File: config.mk
export PLATFORM = ihp-sg13g2
export DESIGN_NAME = kd_poly_io
export DESIGN_NICKNAME = d
export VERILOG_FILES = /design/src/rtl/kd_poly_io.sv
export SDC_FILE = /design/constraint.sdc
export NUM_CORES = 1
export LEC_CHECK = 0
export BUFFER_PORTS_ARGS = -buffer_cell sg13g2_buf_1
export CAP_MARGIN = 20
export CORE_AREA = 24 24 139 142
export DETAILED_ROUTE_END_ITERATION = 12
export DIE_AREA = 0 0 163 166
export GPL_TIMING_DRIVEN = 0
export PLACE_DENSITY_LB_ADDON = 0.15
export SYNTH_ARGS = -nofsm -noshare
export SYNTH_HDL_FRONTEND = slang
export SYNTH_SLANG_ARGS = --single-unit
File: constraint.sdc
create_clock -name clk -period 1.1 [get_ports clk]
set_input_delay 0.055 -clock clk [delete_from_list [all_inputs] [get_ports clk]]
set_output_delay 0.055 -clock clk [all_outputs]
set_load 0.05 [all_outputs]
File: src/rtl/kd_poly_io.sv
// Host coefficient streaming port for the four-bank NTT memory: loads a polynomial from a
// valid/ready stream and unloads it back. Define KD_IO_BITREV_EN to bit-reverse stream indices.
module kd_poly_io #(
  parameter int unsigned N      = 256,
  parameter int unsigned DATA_W = 12,
  parameter int unsigned ADDR_W = 7
) (
  input  logic              clk,
  input  logic              rst,
  input  logic              start,
  input  logic              dir,
  output logic              busy,
  output logic              done,
  input  logic              s_valid,
  output logic              s_ready,
  input  logic [DATA_W-1:0] s_data,
  output logic              m_valid,
  input  logic              m_ready,
  output logic [DATA_W-1:0] m_data,
  output logic [3:0]        bank_wen,
  output logic [ADDR_W-1:0] bank_waddr,
  output logic [DATA_W-1:0] bank_wdata,
  output logic              bank_ren,
  output logic [ADDR_W-1:0] bank_raddr,
  output logic [1:0]        bank_rsel,
  input  logic [DATA_W-1:0] bank_q0,
  input  logic [DATA_W-1:0] bank_q1,
  input  logic [DATA_W-1:0] bank_q2,
  input  logic [DATA_W-1:0] bank_q3
);

  localparam int unsigned LogN = $clog2(N);
  localparam int unsigned IdxW = LogN + 1;
  localparam logic [IdxW-1:0] NIdx    = IdxW'(N);
  localparam logic [IdxW-1:0] LastIdx = IdxW'(N - 1);

  typedef enum logic [2:0] {StIdle, StLoad, StUnload, StDrain, StDone} state_e;

  state_e            state_q, state_d;
  logic [IdxW-1:0]   idx_q, idx_d, idx_inc;
  logic [1:0]        fifo_count_q, fifo_count_d;
  logic [1:0]        wr_ptr_q, wr_ptr_d;
  logic [1:0]        rd_ptr_q, rd_ptr_d;
  logic [DATA_W-1:0] fifo_q [3];
  logic              inflight_q;
  logic [1:0]        rsel_q;

  logic [8:0]        coef;
  logic [1:0]        cur_bank;
  logic [ADDR_W-1:0] cur_addr;
  logic              hs, ren, push, pop;
  logic [DATA_W-1:0] rd_data;

  // Stream index to coefficient index; bits above LogN stay zero.
  function automatic logic [8:0] coef_of(logic [IdxW-1:0] s);
    logic [8:0] c;
    c = '0;
    for (int unsigned i = 0; i < LogN; i++) begin
`ifdef KD_IO_BITREV_EN
      c[i] = s[LogN-1-i];
`else
      c[i] = s[i];
`endif
    end
    return c;
  endfunction

  // Digit-sum mapping shared with the butterfly datapath; 2-bit sum wraps mod 4.
  function automatic logic [1:0] bank_of(logic [8:0] c);
    return c[1:0] + c[3:2] + c[5:4] + c[7:6] + {1'b0, c[8]};
  endfunction

  assign coef     = coef_of(idx_q);
  assign cur_bank = bank_of(coef);
  assign cur_addr = ADDR_W'(coef >> 2);
  assign idx_inc  = (idx_q == NIdx) ? idx_q : idx_q + 1'b1;

  assign hs   = (state_q == StLoad) && s_valid;
  assign push = inflight_q;
  assign pop  = m_valid && m_ready;
  // Registered count plus in-flight read bounds occupancy so the FIFO cannot overflow.
  assign ren  = (state_q == StUnload) && (idx_q < NIdx) &&
                (({1'b0, fifo_count_q} + {2'b00, inflight_q}) < 3'd3);

  always_comb begin
    state_d = state_q;
    idx_d   = idx_q;
    unique case (state_q)
      StIdle: begin
        if (start) begin
          idx_d   = '0;
          state_d = dir ? StUnload : StLoad;
        end
      end
      StLoad: begin
        if (hs) begin
          idx_d = idx_inc;
          if (idx_q == LastIdx) state_d = StDone;
        end
      end
      StUnload: begin
        if (ren) begin
          idx_d = idx_inc;
          if (idx_q == LastIdx) state_d = StDrain;
        end
      end
      StDrain: begin
        // Leave as the last entry pops so done lands one cycle after it.
        if (!inflight_q && (fifo_count_q == 2'd0 || (fifo_count_q == 2'd1 && pop))) begin
          state_d = StDone;
        end
      end
      StDone:  state_d = StIdle;
      default: state_d = StIdle;
    endcase
  end

  always_comb begin
    fifo_count_d = fifo_count_q;
    wr_ptr_d     = wr_ptr_q;
    rd_ptr_d     = rd_ptr_q;
    if (push) wr_ptr_d = (wr_ptr_q == 2'd2) ? 2'd0 : wr_ptr_q + 2'd1;
    if (pop)  rd_ptr_d = (rd_ptr_q == 2'd2) ? 2'd0 : rd_ptr_q + 2'd1;
    case ({push, pop})
      2'b10:   fifo_count_d = fifo_count_q + 2'd1;
      2'b01:   fifo_count_d = fifo_count_q - 2'd1;
      default: fifo_count_d = fifo_count_q;
    endcase
  end

  always_comb begin
    rd_data = bank_q0;
    unique case (rsel_q)
      2'd0: rd_data = bank_q0;
      2'd1: rd_data = bank_q1;
      2'd2: rd_data = bank_q2;
      2'd3: rd_data = bank_q3;
      default: rd_data = bank_q0;
    endcase
  end

  always_ff @(posedge clk or negedge rst) begin
    if (!rst) begin
      state_q      <= StIdle;
      idx_q        <= '0;
      fifo_count_q <= '0;
      wr_ptr_q     <= '0;
      rd_ptr_q     <= '0;
      inflight_q   <= 1'b0;
      rsel_q       <= '0;
      for (int i = 0; i < 3; i++) fifo_q[i] <= '0;
    end else begin
      state_q      <= state_d;
      idx_q        <= idx_d;
      fifo_count_q <= fifo_count_d;
      wr_ptr_q     <= wr_ptr_d;
      rd_ptr_q     <= rd_ptr_d;
      inflight_q   <= ren;
      if (ren)  rsel_q <= cur_bank;
      if (push) fifo_q[wr_ptr_q] <= rd_data;
    end
  end

  assign busy       = (state_q != StIdle);
  assign done       = (state_q == StDone);
  assign s_ready    = (state_q == StLoad);
  assign m_valid    = (fifo_count_q != 2'd0);
  assign m_data     = fifo_q[rd_ptr_q];
  assign bank_wen   = hs ? (4'b0001 << cur_bank) : 4'b0000;
  assign bank_waddr = hs ? cur_addr : '0;
  assign bank_wdata = hs ? s_data : '0;
  assign bank_ren   = ren;
  assign bank_raddr = ren ? cur_addr : '0;
  assign bank_rsel  = ren ? cur_bank : 2'd0;

endmodule

File: ihp-sg13g2_excerpts/config.mk
# Excerpt of ihp-sg13g2/config.mk
# A value set with ?= is a default, which the design's own settings replace.
export DONT_USE_CELLS += \
sg13g2_lgcp_1 \
sg13g2_sighold \
sg13g2_slgcp_1 \
sg13g2_dfrbp_2
export MIN_ROUTING_LAYER    ?= Metal2
export MAX_ROUTING_LAYER    ?= Metal5
File: ihp-sg13g2_excerpts/tech.lef
# Excerpt of ihp-sg13g2/lef/sg13g2_tech.lef
LAYER Metal2
  TYPE ROUTING ;
  DIRECTION VERTICAL ;
  PITCH 0.48 ;
  WIDTH 0.20 ;
END Metal2
LAYER Metal3
  TYPE ROUTING ;
  DIRECTION HORIZONTAL ;
  PITCH 0.42 ;
  WIDTH 0.20 ;
END Metal3
LAYER Metal4
  TYPE ROUTING ;
  DIRECTION VERTICAL ;
  PITCH 0.48 ;
  WIDTH 0.20 ;
END Metal4
LAYER Metal5
  TYPE ROUTING ;
  DIRECTION HORIZONTAL ;
  PITCH 0.42 ;
  WIDTH 0.20 ;
END Metal5
# Excerpt of ihp-sg13g2/lef/sg13g2_stdcell.lef
SITE CoreSite
  CLASS CORE ;
  SIZE 0.48 BY 3.78 ;
END CoreSite
File: ihp-sg13g2_excerpts/setRC.tcl
# Excerpt of ihp-sg13g2/setRC.tcl
# Resistance in kohm and capacitance in pF, per um of wire. Final timing uses extracted values instead.
set_layer_rc -layer Metal2 -resistance 2.53519E-03 -capacitance 1.69121E-04
set_layer_rc -layer Metal3 -resistance 1.54329E-03 -capacitance 1.82832E-04
set_layer_rc -layer Metal4 -resistance 6.31424E-04 -capacitance 1.66454E-04
set_layer_rc -layer Metal5 -resistance 6.84051E-04 -capacitance 8.57431E-05
set_wire_rc -signal -resistance 2.07259E-03 -capacitance 1.73072E-04
set_wire_rc -clock -resistance 2.48603E-03 -capacitance 1.44812E-04
File: ihp-sg13g2_excerpts/cells.lib
/* Parts of the Liberty data used for synthesis and timing (excerpt, values as in the source).
   Cells: for some kinds of gate, the type with the most total area after synthesis (run 1). Some
   cells of the worst setup path after layout (run 1) are included. Delay tables are given for some
   arcs of that path, cut to the rows and columns near its slews and loads. Further tables are
   examples, with their first few index points only. Everything else is left out. */
/* ihp-sg13g2/lib/sg13g2_stdcell_typ_1p20V_25C.lib */
library (sg13g2_stdcell_typ_1p20V_25C) {
  delay_model : table_lookup;
  capacitive_load_unit (1,pf);
  leakage_power_unit : "1pW";
  time_unit : "1ns";
  voltage_unit : "1V";
  nom_temperature : 25;
  nom_voltage : 1.2;
  operating_conditions (sg13g2_stdcell_typ_1p20V_25C) {
    process : 1;
    temperature : 25;
    voltage : 1.2;
  }
  lu_table_template (TIMING_DELAY_7x7ds1) {
    variable_1 : input_net_transition;
    variable_2 : total_output_net_capacitance;
  }
  power_lut_template (passive_POWER_7x1ds1) {
    variable_1 : input_transition_time;
  }
  cell (sg13g2_and2_1) {
    area : 9.072;
    cell_leakage_power : 137.61;
    pin (X) {
      direction : "output";
      function : "(A*B)";
      max_capacitance : 0.3;
    }
    pin (A) {
      direction : "input";
      capacitance : 0.00254256;
      rise_capacitance : 0.00254437;
      fall_capacitance : 0.00254074;
    }
    pin (B) {
      direction : "input";
      capacitance : 0.00253612;
      rise_capacitance : 0.0025895;
      fall_capacitance : 0.00248274;
    }
  }
  cell (sg13g2_and3_1) {
    area : 12.7008;
    pin (X) {
      direction : "output";
      function : "(A*B*C)";
      max_capacitance : 0.3;
      timing () {
        related_pin : "A";
        timing_sense : positive_unate;
        timing_type : combinational;
        cell_rise (TIMING_DELAY_7x7ds1) {
          index_1 ("0.0186, 0.0966");
          index_2 ("0.001, 0.0234");
          values ( \
            "0.0899004, 0.165508", \
            "0.1217, 0.197818" \
          );
        }
      }
    }
    pin (A) {
      direction : "input";
      capacitance : 0.00253572;
      rise_capacitance : 0.0025286;
      fall_capacitance : 0.00254283;
    }
    pin (B) {
      direction : "input";
      capacitance : 0.00251441;
      rise_capacitance : 0.00255653;
      fall_capacitance : 0.00247229;
    }
    pin (C) {
      direction : "input";
      capacitance : 0.00252248;
      rise_capacitance : 0.00257661;
      fall_capacitance : 0.00246835;
    }
  }
  cell (sg13g2_buf_2) {
    area : 9.072;
    pin (X) {
      direction : "output";
      function : "A";
      max_capacitance : 0.6;
      timing () {
        related_pin : "A";
        timing_sense : positive_unate;
        timing_type : combinational;
        cell_rise (TIMING_DELAY_7x7ds1) {
          index_1 ("0.0966, 0.174, 0.3294");
          index_2 ("0.001, 0.0468, 0.078");
          values ( \
            "0.0935084, 0.164723, 0.20844", \
            "0.117733, 0.190429, 0.234213", \
            "0.152792, 0.229717, 0.272788" \
          );
        }
      }
    }
    pin (A) {
      direction : "input";
      capacitance : 0.00261926;
      rise_capacitance : 0.002663;
      fall_capacitance : 0.00257552;
    }
  }
  cell (sg13g2_dfrbpq_1) {
    area : 48.9888;
    cell_leakage_power : 510.516;
    pin (Q) {
      direction : "output";
      function : "IQ";
      max_capacitance : 0.3;
    }
    pin (CLK) {
      direction : "input";
      capacitance : 0.00276968;
      rise_capacitance : 0.00296935;
      fall_capacitance : 0.00253673;
      internal_power () {
        rise_power (passive_POWER_7x1ds1) {
          index_1 ("0.0186, 0.0966");
          values ( \
            "0.0110468, 0.0106605" \
          );
        }
      }
    }
    pin (D) {
      direction : "input";
      capacitance : 0.00141962;
      rise_capacitance : 0.00140953;
      fall_capacitance : 0.00142972;
    }
    pin (RESET_B) {
      direction : "input";
      capacitance : 0.00508666;
      rise_capacitance : 0.00509659;
      fall_capacitance : 0.00507838;
    }
    ff (IQ,IQN) {
      clear : "RESET_B'";
      clocked_on : "CLK";
      next_state : "D";
    }
  }
  cell (sg13g2_dfrbpq_2) {
    area : 50.8032;
    pin (Q) {
      direction : "output";
      function : "IQ";
      max_capacitance : 0.6;
      timing () {
        related_pin : "CLK";
        timing_sense : non_unate;
        timing_type : rising_edge;
        cell_fall (TIMING_DELAY_7x7ds1) {
          index_1 ("0.0186, 0.0966");
          index_2 ("0.001, 0.0468");
          values ( \
            "0.166796, 0.229169", \
            "0.204373, 0.266674" \
          );
        }
      }
    }
    pin (CLK) {
      direction : "input";
      capacitance : 0.00277906;
      rise_capacitance : 0.00297907;
      fall_capacitance : 0.00254571;
    }
    pin (D) {
      direction : "input";
      capacitance : 0.00142328;
      rise_capacitance : 0.00141333;
      fall_capacitance : 0.00143324;
    }
    pin (RESET_B) {
      direction : "input";
      capacitance : 0.00513072;
      rise_capacitance : 0.00514108;
      fall_capacitance : 0.00512209;
    }
    ff (IQ,IQN) {
      clear : "RESET_B'";
      clocked_on : "CLK";
      next_state : "D";
    }
  }
  cell (sg13g2_mux2_1) {
    area : 18.144;
    cell_leakage_power : 246.339;
    pin (X) {
      direction : "output";
      function : "(!S*A0)+(S*A1)";
      max_capacitance : 0.3;
    }
    pin (A0) {
      direction : "input";
      capacitance : 0.00278055;
      rise_capacitance : 0.00282301;
      fall_capacitance : 0.00273808;
    }
    pin (A1) {
      direction : "input";
      capacitance : 0.00288461;
      rise_capacitance : 0.0029269;
      fall_capacitance : 0.00284232;
    }
    pin (S) {
      direction : "input";
      capacitance : 0.00505031;
      rise_capacitance : 0.00509659;
      fall_capacitance : 0.00500403;
    }
  }
  cell (sg13g2_nor2_2) {
    area : 10.8864;
    pin (Y) {
      direction : "output";
      function : "!(A+B)";
      max_capacitance : 0.3;
      timing () {
        related_pin : "A";
        timing_sense : negative_unate;
        timing_type : combinational;
        cell_fall (TIMING_DELAY_7x7ds1) {
          index_1 ("0.0186, 0.0966");
          index_2 ("0.001, 0.0234, 0.039");
          values ( \
            "0.0236448, 0.0508169, 0.0683908", \
            "0.0488899, 0.091966, 0.11369" \
          );
        }
      }
    }
    pin (A) {
      direction : "input";
      capacitance : 0.00580332;
      rise_capacitance : 0.0057576;
      fall_capacitance : 0.00584904;
    }
    pin (B) {
      direction : "input";
      capacitance : 0.00560432;
      rise_capacitance : 0.00575112;
      fall_capacitance : 0.00545751;
    }
  }
  cell (sg13g2_nor2b_1) {
    area : 9.072;
    cell_leakage_power : 130.258;
    pin (Y) {
      direction : "output";
      function : "!(A+!B_N)";
      max_capacitance : 0.3;
    }
    pin (A) {
      direction : "input";
      capacitance : 0.00292348;
      rise_capacitance : 0.00299738;
      fall_capacitance : 0.00284958;
    }
    pin (B_N) {
      direction : "input";
      capacitance : 0.00226593;
      rise_capacitance : 0.00229613;
      fall_capacitance : 0.00223574;
    }
  }
  cell (sg13g2_o21ai_1) {
    area : 9.072;
    cell_leakage_power : 126.64;
    pin (Y) {
      direction : "output";
      function : "!((A1+A2)*B1)";
      max_capacitance : 0.3;
    }
    pin (A1) {
      direction : "input";
      capacitance : 0.00337155;
      rise_capacitance : 0.00346418;
      fall_capacitance : 0.00327892;
    }
    pin (A2) {
      direction : "input";
      capacitance : 0.0033406;
      rise_capacitance : 0.00352754;
      fall_capacitance : 0.00315366;
    }
    pin (B1) {
      direction : "input";
      capacitance : 0.00320963;
      rise_capacitance : 0.00329962;
      fall_capacitance : 0.00311964;
    }
  }
}
---- Yosys cells after proc, flatten, opt, wreduce, memory -nomap -nowiden ----
Cells that the tools add are included.
word-level totals
  flip-flop bits (word level) ............. 57
  logic and storage cells ................. 93
  input bits .............................. 66
  output and inout bits ................... 49
cells by class
  reduce and logical (&&, ||, !) cells .... 18
  bitwise gates (word level) .............. 2
  shift operators ......................... 1
  muxes and demuxes ....................... 28
  equality and inequality tests ........... 20
  $lt $le $gt $ge ......................... 5
  add/subtract/negate cells ............... 9
operators with widths
  kind                   count
  $mux W12               4
  $pmux W12 S4           1
  $bwmux W36             1
  $mux W9                4
  $pmux W9 S3            1
  $bmux W12 S2           1
  $demux W12 S2          1
  $mux W3                6
  $mux W6                2
  $pmux W3 S4            1
  $eq A2 B2 Y1 const B   5
  $add A9 B1 Y9 const B  1
  $eq A9 B8 Y1 const B   1
  $eq A9 B9 Y1 const B   1
  $lt A9 B9 Y1 const B   1
  $mux W2                4
  $logic_and A1 B1 Y1    7
  $add A2 B1 Y2 const B  3
  $add A2 B2 Y2          3
  $eq A2 B1 Y1 const B   3
  $eq A3 B2 Y1 const B   2
  $ge A3 B3 Y1 const B   2
  $ne A2 B1 Y1 const B   3
  $ne A2 B2 Y1 const B   3
  other kinds (18)       22

---- Longest topological paths before layout ----
Gate-level depths: netlist (run 1).
  word-level depth ........................ 7
  mapped depth ............................ 7
  mapped depth without buffers ............ 5

---- Worst setup path before layout (run 1) ----
Ideal clock, no wire load.
  path kind ............................... reg2out
  from .................................... register state_q[1]
  to ...................................... output port bank_rsel[0]
  required time ........................... 1.045 ns
  stages on the path, launching flop included .. 6
  buffers on the path ..................... 2
  path slack .............................. -0.205 ns
  data arrival time ....................... 1.250 ns
  cell sequence ........................... dfrbpq_1 > buf_4 > nor2b_1 > and3_2 > buf_1 > nor2b_1
on the way
  cells in the longest elaborated chain, start to end .. 4
RTL lines
  what                               line  text
  start: declaration                 39    state_e state_q, state_d;
  start signal: assignment           144   state_q <= StIdle;
  start signal: assignment           153   state_q <= state_d;
  $eq A3 B2 Y1                       82    assign ren = (state_q == StUnload) && (idx_q < NIdx) &&
  $logic_and A1 B1 Y1 (2 in series)  82
  net bank_ren                       23    output logic bank_ren,
  $mux W2                            174   assign bank_rsel = ren ? cur_bank : 2'd0;
  end: declaration                   25    output logic [1:0] bank_rsel,
The timed path passes the listed nets, and every way through them passes these cells.

---- Final worst setup path (run 1) ----
  from .................................... register idx_q[0]
  to ...................................... output port bank_wen[2]
on the way
  cells in the longest elaborated chain, start to end .. 5
RTL lines
  what                         line  text
  start: declaration           40    logic [IdxW-1:0] idx_q, idx_d, idx_inc;
  start signal: assignment     154   idx_q <= idx_d;
  $add A2 B2 Y2 (3 in series)  70    return c[1:0] + c[3:2] + c[5:4] + c[7:6] + {1'b0, c[8]};
  $shl A1 B2 Y4                169   assign bank_wen = hs ? (4'b0001 << cur_bank) : 4'b0000;
  $mux W4                      169
  end: declaration             20    output logic [3:0] bank_wen,
Every way passes these cells.

---- The excerpt's cells in the synthesized netlist (run 1) ----
instances and area
  library cell                   count  total area (um^2)
  dfrbpq_1                       57     2792.4
  mux2_1                         39     707.6
  o21ai_1                        37     335.7
  and2_1                         30     272.2
  nor2b_1                        21     190.5
  buf_2                          8      72.6
  and3_1                         2      25.4
  types not in the excerpt (26)  150    1739.9
  total                          344    6136.2

---- Worst setup path after layout (run 1), arc by arc ----
Extracted parasitics: loads include the wires, and delays are computed at the effective capacitance, not at the whole load.
start of the path
  path kind ............................... reg2out
  launch clock arrival .................... 0.3242 ns
arcs
  library cell  arc     transitions  input wire delay (ns)  input transition (ns)  load (pF)  arc delay (ns)  output arrival (ns)
  dfrbpq_2      CLK->Q  rise->fall   0.0000                 0.0312                 0.0172     0.1948          0.5189
  buf_8         A->X    fall->fall   0.0003                 0.0392                 0.0216     0.0801          0.5993
  buf_8         A->X    fall->fall   0.0002                 0.0240                 0.0466     0.0813          0.6808
  nor2_2        B->Y    fall->rise   0.0002                 0.0318                 0.0079     0.0563          0.7373
  nor2_2        A->Y    rise->fall   0.0001                 0.0508                 0.0100     0.0477          0.7850
  o21ai_1       A1->Y   fall->rise   0.0000                 0.0316                 0.0106     0.1390          0.9241
  xor2_1        A->X    rise->rise   0.0002                 0.1380                 0.0109     0.1808          1.1050
  buf_2         A->X    rise->rise   0.0002                 0.1206                 0.0125     0.1190          1.2241
  and3_1        A->X    rise->rise   0.0002                 0.0398                 0.0095     0.1272          1.3514
  buf_8         A->X    rise->rise   0.0000                 0.0550                 0.0558     0.0946          1.4461
end of the path
  data arrival time ....................... 1.4472 ns
  required time ........................... 1.0450 ns
  path slack .............................. -0.4022 ns

==> results of run 1 <==
## final cells by class
cell class	instances	share of cell area
clock inverters	7	0.00402
inverters	7	0.00421
flip-flops and latches	57	0.298
multi-input cells	252	0.340
repair buffers	202	0.279
plain buffers	20	0.0326
clock buffers	17	0.0414
tie cells	2	0.00153
## cell usage in the layout (no fill, tap or decap), types with 2 or more instances in the layout
master	Yosys	final
nor2b_1	21	12
nand2_1	25	13
xnor2_1	8	8
nor3_1	5	4
a22oi_1	2	2
a221oi_1	2	2
dfrbpq_2	0	15
tielo	1	2
nand2b_1	9	8
and3_1	2	2
and4_1	3	3
nor2_2	0	6
a21oi_1	18	12
and3_2	2	2
a21o_1	3	3
mux4_1	12	12
or3_1	2	2
buf_1	16	119
a21oi_2	0	6
nor2b_2	1	10
nor2_1	15	9
dfrbpq_1	57	42
buf_2	8	26
mux2_1	39	39
nand2_2	0	12
nand3_1	2	2
and2_1	30	25
xor2_1	2	2
nand4_1	4	4
buf_4	2	18
buf_8	1	66
buf_16	0	9
o21ai_1	37	37
inv_1	7	13
or2_1	4	4
nand2b_2	1	2
and2_2	0	5
## worst max-delay path: cells and delay by family, from the launching register on
family          cells  cell delay (ns)
compound gates      1             0.14
xor+xnor            1             0.18
buf+inv             4             0.37
flops               1             0.19
simple gates        3             0.24
## layer usage
| metal | track usage | vias up | part of all wire |
|---|---|---|---|
| Metal1 | - | 1698 | - |
| Metal2 | 0.241 | 1595 | 0.60 |
| Metal3 | 0.113 | 100 | 0.37 |
| Metal4 | 0.00147 | 0 | 0.029 |
| Metal5 | 0 | - | 0 |
## registers in the layout, indices dropped and copies added (netlist names)
signal,cells
fifo_q,36
wr_ptr_q,2
idx_q,9
rd_ptr_q,2
fifo_count_q,2
rsel_q,2
state_q,3
inflight_q,1
## cell families (layout without fill, tap and decap cells)
family | after synthesis | count (layout) | share of synthesized area
xor+xnor | 10 | 10 | 0.0237
mux | 51 | 51 | 0.190
buf+inv | 34 | 253 | 0.0455
flops | 57 | 57 | 0.455
other cells | 1 | 2 | 0.00118
compound gates | 62 | 62 | 0.0958
simple gates | 129 | 129 | 0.189
## power breakdown
group	switching (mW)	total [mW]	internal, mW
Combinational	2.84	6.15	3.30
Clock	0.633	1.75	1.11
Sequential	0.429	4.53	4.10
## what timing repair did
| item | CTS | global route |
|---|---|---|
| endpoints found under the setup margin | 92 | 85 |
| pin swaps | 45 | 24 |
| setup buffers | 47 | 25 |
| hold buffers | 1 | 0 |
| gates resized for setup | 241 | 46 |
| hold endpoints to repair | 1 | 0 |
## path summary, 6_finish.rpt
check / from / to
setup / recovery: idx_q[0] / bank_wen[2]
hold / removal: m_ready / fifo_count_q[0]
setup reg to reg: fifo_count_q[1] / idx_q[8]
hold reg to reg: fifo_count_q[0] / fifo_count_q[1]
max in group asynchronous: rst / idx_q[5]
min in group asynchronous: rst / wr_ptr_q[1]
==> reports/results.tsv, run 1 <==
metric	value	unit
placed cell count	490	
largest net degree at the start of global routing	17	
Peak Freq	666	MHz
Final Hold Viols	0	
max-fanout violation count	1	
Syn Std Cell Area	6140	um^2
Synth top area share	0.455	
Synth Register Bits	57	
vias per cell	6.02	
DR WL Metal3	6.45	mm
crit path DAT	1.45	ns
Synth Area per Inst	17.8	um^2
Clock Sinks	57	
CTS max path bufs	2	
sequential fraction of the synthesis area	0.455	
Initial DRC Count	290	
final core utilization	0.728	
Layout Nets	625	
Crit Path Max Fanout	8	
Multi-input gate area	3220	um^2
share of the clock period used by the worst path	1.37	
Post-Route Setup TNS	-9.11	ns
Final WS setup	-0.402	ns
Req. time, crit path	1.04	ns
share of cells above drive strength 1	0.319	
H-tree levels	4	
most instantiated cells after synthesis	dfrbpq_1, mux2_1, o21ai_1	
placed cell areas	7200	um^2
cell with the most instances after synthesis	dfrbpq_1	
vias in the first global route	3434	
Metal4 WL post-DR	504	um
WL/cell	30.8	um
Metal2 Wirelength	10.4	mm
CP Class	flop to output port	
failing checks	max-fanout violations, negative setup slack	
Die H	166	um
final wirelength	17.4	mm
# diodes	0	
pwr/cell area	1310	nW/um^2
routed via count	3393	
IO buf count	112	
first-pass GRT wire length	25.6	mm
leading area contributor after synthesis	dfrbpq_1	
Initial Utilization	0.472	
outcome	finished with violations	
synthesized instance count	344	
hold slack	0.0278	ns
Leak Pwr	330	nW
Hold Crit Depth	4	
drt first pass iters	4	
Design Area, Final	9470	um^2
CP endpoint kind	output port	
count of cell types in the netlist	33	
Final Non-Filler Cells	564	
CTS tree	done	
largest cells by area after synthesis	dfrbpq_1, mux2_1, mux4_1, o21ai_1, and2_1	
crit path launch type	flop	
Most used DFF post-synth	dfrbpq_1	
GRT Util Overall	0.0856	
hold crit path type	input pin to flop	
antenna viol nets, final	0	
relative max-transition margin	0.897	
Period minus WS final	1.50	ns
I/O pin total	115	
synth warn	1	
RSZ-0062 raised after global routing	true	
initial antenna violation count	0	
FF+latch area	2820	um^2
# rows	30	
hpwl dp	11.7	mm
DRC	0	
setup slack, reg-to-reg	-0.14	ns
Placer Congestion	0.550	
full die area	27100	um^2
core area	13000	um^2
Crit path top cell by count	buf_8	
Clock Skew	0.00740	ns
Clock transition at path regs	0.03	ns
CTS root buffer	buf_4	
n_taps	0	
gr ovfl total	0	
CP max-delay cell	dfrbpq_2	
Cell Chain, Critical Path	buf_8, buf_8, nor2_2, nor2_2, o21ai_1, xor2_1, buf_2, and3_1, buf_8	
maximum VDD drop	18800	uV
slowest stage delay, CP	0.19	ns
Fillers	535	
worst skew pair latency	0.33	ns
Setup Viol. Count Final	56	
CTS Buf Count	17	
pre-CTS setup slack	-0.347	ns
Area Overhead vs Synth	54.4	%
Slew @ Worst Pin	0.258	ns
Final Total Pwr	12.4	mW
chip width	163	um
Max Cap Viol	0	
R2R depth	10	
Slew Limit Fails	0	
No activity file was read; power rests on OpenSTA's default activity.
==> run 2, diff against run 1 <==
--- a/config.mk
+++ b/config.mk
@@ -10,8 +10,9 @@
 export CORE_AREA = 24 24 139 142
 export DETAILED_ROUTE_END_ITERATION = 12
 export DIE_AREA = 0 0 163 166
-export GPL_TIMING_DRIVEN = 0
+export GPL_TIMING_DRIVEN = 1
 export PLACE_DENSITY_LB_ADDON = 0.15
+export SETUP_SLACK_MARGIN = 0.1
 export SYNTH_ARGS = -nofsm -noshare
 export SYNTH_HDL_FRONTEND = slang
 export SYNTH_SLANG_ARGS = --single-unit
==> reports/results.tsv, run 2 (synthesized netlist as in run 1, its figures left out) <==
metric	value	unit
outcome	finished with violations	
failing checks	max-fanout violations, negative setup slack	
worst skew pair latency	0.33	ns
antenna viol nets, final	0	
Placer Congestion	0.548	
R2R depth	13	
gr ovfl total	0	
vias per cell	5.78	
Design Area, Final	9880	um^2
Metal2 Wirelength	10.3	mm
most frequent cells in the layout	buf_1, buf_8, dfrbpq_1, mux2_1, o21ai_1	
hold crit path type	input pin to flop	
slowest stage delay, CP	0.19	ns
Initial Utilization	0.472	
full die area	27100	um^2
r2r startpoint	idx_q[2]	
crit path DAT	1.63	ns
IO buf count	112	
Leak Pwr	308	nW
Metal4 WL post-DR	415	um
FF+latch area	2810	um^2
placed cell count	499	
final wirelength	16.9	mm
Layout Nets	639	
Clock Sinks	57	
share of cells above drive strength 1	0.326	
Crit path top cell by count	buf_1	
pwr/cell area	1320	nW/um^2
Cell Chain, Critical Path	buf_8, nor2_1, nor2_1, o21ai_1, xor2_1, buf_1, buf_1, buf_1, buf_1, buf_1, buf_1, buf_1, mux2_1	
Worst Hold End	rd_ptr_q[1]	
Top reg by flops	fifo_q	
Slew @ Worst Pin	0.271	ns
CTS max path bufs	2	
Fillers	527	
# rows	30	
Clock Skew	0.00602	ns
CP endpoint kind	flop	
CTS root buffer	buf_4	
Period minus WS final	1.42	ns
Hold Crit Depth	3	
routed via count	3388	
# diodes	0	
CP max-delay cell	dfrbpq_2	
Multi-input gate area	3230	um^2
Setup Viol. Count Final	55	
Die H	166	um
Max Cap Viol	0	
GRT Util Overall	0.0812	
Initial DRC Count	216	
hpwl dp	12.1	mm
final core utilization	0.759	
chip width	163	um
placed cell areas	8100	um^2
share of the clock period used by the worst path	1.29	
Crit Path Max Fanout	7	
CP top delay family	buffers and inverters	
Peak Freq	706	MHz
max-fanout violation count	1	
drt first pass iters	5	
RSZ-0062 raised after global routing	true	
WL/cell	28.8	um
max FFs per register	36	
crit path launch type	flop	
DRC	0	
maximum VDD drop	13800	uV
H-tree levels	4	
largest net degree at the start of global routing	17	
Slew Limit Fails	0	
relative max-transition margin	0.892	
Area Overhead vs Synth	61.0	%
core area	13000	um^2
max layer used	Metal5	
Hold Crit Start	m_ready	
most common cell after layout, fill and taps aside	buf_1	
vias in the first global route	3296	
Final Non-Filler Cells	586	
hold slack	0.0272	ns
CP Class	flop to flop	
top flop regs	fifo_q (36), idx_q (9), state_q (3)	
CTS Buf Count	17	
Final WS setup	-0.316	ns
Req. time, crit path	1.31	ns
initial antenna violation count	0	
Final Hold Viols	0	
I/O pin total	115	
crit path buf inv count	8	
n_taps	0	
CTS tree	done	
RR Endpoint	rsel_q[1]	
first-pass GRT wire length	24.3	mm
Clock transition at path regs	0.03	ns
setup slack, reg-to-reg	-0.32	ns
DR WL Metal3	6.17	mm
## run 2: cell type report
cell class	count	area share
Multi-Input combinational cell	252	0.327
Inverter	7	0.00496
Sequential cell	57	0.285
Clock inverter	7	0.00386
Tie cell	2	0.00147
Clock buffer	25	0.0456
Timing Repair Buffer	236	0.332
## run 2: worst max-delay path by stage
| stage | startpoint | to | slack (ns) | cells after the start |
|---|---|---|---|---|
| floorplan | inflight_q | bank_rsel[0] | 0.05 | 5 |
| global placement | idx_q[2] | state_q[1] | 0.04 | 6 |
| detailed placement | idx_q[4] | bank_wen[2] | -0.003 | 7 |
| CTS | idx_q[0] | bank_wen[2] | -0.28 | 7 |
| global route | idx_q[0] | rsel_q[1] | -0.41 | 13 |
| finish | idx_q[2] | rsel_q[1] | -0.32 | 13 |
## run 2: stage by stage
stage	TNS, ns	setup WS, ns	total power, mW
3_3_place_gp	0	0.0373	9.58
3_5_place_dp	-0.00264	-0.00264	9.69
4_1_cts	-6.62	-0.281	12.4
5_1_grt	-12.13	-0.415	13.6
6_report	-6.87	-0.316	13.0
2_1_floorplan	0	0.0543	7.75
## run 2: report_power, final
part	internal, mW	switching [mW]	total [mW]
Sequential	4.09	0.412	4.50
Clock	1.19	0.670	1.87
Combinational	3.73	2.91	6.63
Total	9.01	3.99	13.0
## run 2: metal layers
metal   GRT usage  vias up
Metal4   0.000653        2
Metal2      0.229     1574
Metal5          0        -
Metal1          -     1736
Metal3      0.107       76
## run 2: worst register-to-register path, delay by kind of cell, from the launching register on
family | cells | stage delay (ns)
AO/OA/AOI/OAI | 1 | 0.11
XOR/XNOR | 1 | 0.19
buffers and inverters | 8 | 0.57
flip-flops | 1 | 0.19
multiplexers | 1 | 0.09
AND/OR/NAND/NOR | 2 | 0.15
## run 2: what timing repair did
action,4_1_cts,5_1_grt
pin swaps,47,25
hold buffers,1,0
endpoints found under the hold margin,1,0
setup endpoints to repair,75,98
setup buffers,35,19
resized for setup,85,59
==> run 3, diff against run 2 <==
==> config.mk (replaced) <==
export PLATFORM = ihp-sg13g2
export DESIGN_NAME = kd_poly_io
export DESIGN_NICKNAME = d
export VERILOG_FILES = /design/src/rtl/kd_poly_io.sv
export SDC_FILE = /design/constraint.sdc
export NUM_CORES = 1
export LEC_CHECK = 0
export BUFFER_PORTS_ARGS = -buffer_cell sg13g2_buf_2
export CAP_MARGIN = 20
export CORE_AREA = 18 18 133 136
export DETAILED_ROUTE_END_ITERATION = 12
export DIE_AREA = 0 0 151 154
export GPL_TIMING_DRIVEN = 1
export PLACE_DENSITY_LB_ADDON = 0.15
export REMOVE_ABC_BUFFERS = 1
export SETUP_SLACK_MARGIN = 0.1
export SYNTH_ARGS = -nofsm -noshare
export SYNTH_HDL_FRONTEND = slang
export SYNTH_SLANG_ARGS = --single-unit
==> reports/results.tsv, run 3 (synthesized netlist as in run 1, its figures left out) <==
metric	value	unit
outcome	finished with violations	
failing checks	max-fanout violations, negative setup slack	
hpwl dp	10.9	mm
crit path DAT	1.45	ns
Clock Skew	0.00423	ns
Max Cap Viol	0	
CTS max path bufs	2	
Req. time, crit path	1.04	ns
CP top delay family	XOR/XNOR gates	
full die area	23300	um^2
placed cell count	507	
final wirelength	16.0	mm
Die H	154	um
CTS tree	done	
I/O pin total	115	
maximum VDD drop	19700	uV
DR WL Metal3	6.06	mm
core area	13000	um^2
Placer Congestion	0.510	
vias per cell	5.83	
Area Overhead vs Synth	59.0	%
Initial DRC Count	279	
CTS Buf Count	17	
most common cell after layout, fill and taps aside	buf_2	
Setup Viol. Count Final	56	
first-pass GRT wire length	23.2	mm
WL/cell	27.6	um
top flop regs	fifo_q (36), idx_q (9), state_q (3)	
Leak Pwr	323	nW
initial antenna violation count	0	
pwr/cell area	1250	nW/um^2
worst skew pair latency	0.33	ns
Comb power frac	0.488	
Peak Freq	664	MHz
Cell Chain, Critical Path	buf_8, a21oi_2, nor2_2, o21ai_1, xor2_1, and3_1, buf_8	
crit path buf inv count	2	
largest net degree at the start of global routing	17	
share of cells above drive strength 1	0.413	
Clock transition at path regs	0.03	ns
Clock Sinks	57	
share of the clock period used by the worst path	1.37	
most frequent cells in the layout	buf_2, buf_8, buf_1, dfrbpq_1, mux2_1	
Metal4 WL post-DR	457	um
max-fanout violation count	1	
CP max-delay cell	xor2_1	
Slew Limit Fails	0	
RSZ-0062 raised after global routing	true	
CP Class	flop to output port	
Crit Path Max Fanout	4	
H-tree levels	4	
hold crit path type	input pin to flop	
CP endpoint kind	output port	
Period minus WS final	1.51	ns
n_taps	0	
Final WS setup	-0.406	ns
Slew @ Worst Pin	0.233	ns
# rows	30	
P_int	8.39	mW
Final Total Pwr	12.2	mW
CTS root buffer	buf_4	
GRT Util Overall	0.0888	
IO buf count	112	
max FFs per register	36	
gr ovfl total	0	
Metal2 Wirelength	9.48	mm
vias in the first global route	3302	
Layout Nets	640	
Top reg by flops	fifo_q	
register share of total power	0.370	
chip width	151	um
slowest stage delay, CP	0.25	ns
crit path launch type	flop	
# diodes	0	
Initial Utilization	0.472	
drt first pass iters	4	
Final Hold Viols	0	
Final Non-Filler Cells	579	
antenna viol nets, final	0	
Net Sw Frac	0.310	
Sw Pwr	3.77	mW
clock share of power	0.142	
routed via count	3373	
Crit path top cell by count	buf_8	
DRC	0	
relative max-transition margin	0.907	
## run 3: path summary, 6_finish.rpt
| kind | startpoint | endpoint | slack [ns] | depth (start not counted) |
|---|---|---|---|---|
| min | bank_q2[4] | fifo_q[28] | 0.11 | 3 |
| max reg2reg | fifo_count_q[0] | idx_q[2] | -0.30 | 11 |
| min in group asynchronous | rst | idx_q[1] | 0.33 | 2 |
| max | idx_q[2] | bank_wen[2] | -0.41 | 7 |
| min reg2reg | fifo_q[32] | fifo_q[32] | 0.31 | 1 |
| max in group asynchronous | rst | fifo_q[2] | 0.37 | 4 |
## run 3: layout make-up
| type | count | area, um^2 |
|---|---|---|
| clock inverters | 7 | 38.1 |
| clock buffers | 17 | 392 |
| multi-input cells | 252 | 3220 |
| repair buffers | 237 | 3230 |
| tie cells | 2 | 14.5 |
| inverters | 7 | 43.5 |
| flip-flops and latches | 57 | 2810 |
| fillers | 502 | 3250 |
## run 3: layer usage
layer | global-route usage | vias up | part of all wire
Metal2 | 0.235 | 1568 | 0.59
Metal4 | 0.00250 | 0 | 0.029
Metal5 | 0 | - | 0
Metal1 | - | 1725 | -
Metal3 | 0.128 | 80 | 0.38
## run 3: worst reg2reg max path: cells and delay by family (launching register included)
kind / cells / stage delay (ns)
buf+inv: 6 / 0.47
flops: 1 / 0.18
simple gates: 1 / 0.21
compound gates: 4 / 0.41
## run 3: through the flow
stage | hold WS [ns] | setup slack (ns) | util | TNS, ns | instance area (um^2)
after CTS | 0.105 | -0.237 | 0.710 | -6.39 | 9240
final | 0.115 | -0.406 | 0.750 | -8.60 | 9760
after floorplan | 0.152 | -0.444 | - | -9.36 | 5900
after detailed placement | 0.238 | 0.00292 | 0.582 | 0 | 7570
after global placement | 0.233 | 0.0296 | 0.582 | 0 | 7570
after global routing | 0.0936 | -0.499 | 0.750 | -13.08 | 9760
## run 3: power groups by stage
stage	Clock, mW	Sequential [mW]	Combinational, mW
floorplan	0	4.58	2.91
global placement	0	4.43	4.34
detailed placement	0	4.45	4.37
CTS	1.74	4.47	5.24
global route	1.85	4.57	6.30
finish	1.73	4.50	5.94
## run 3: repair_timing
item,CTS,global route
resized for setup,148,62
endpoints found under the setup margin,64,73
pin swaps,38,29
endpoints found under the hold margin,5,0
gates cloned,0,0
hold buffers,3,0
setup buffers,30,15
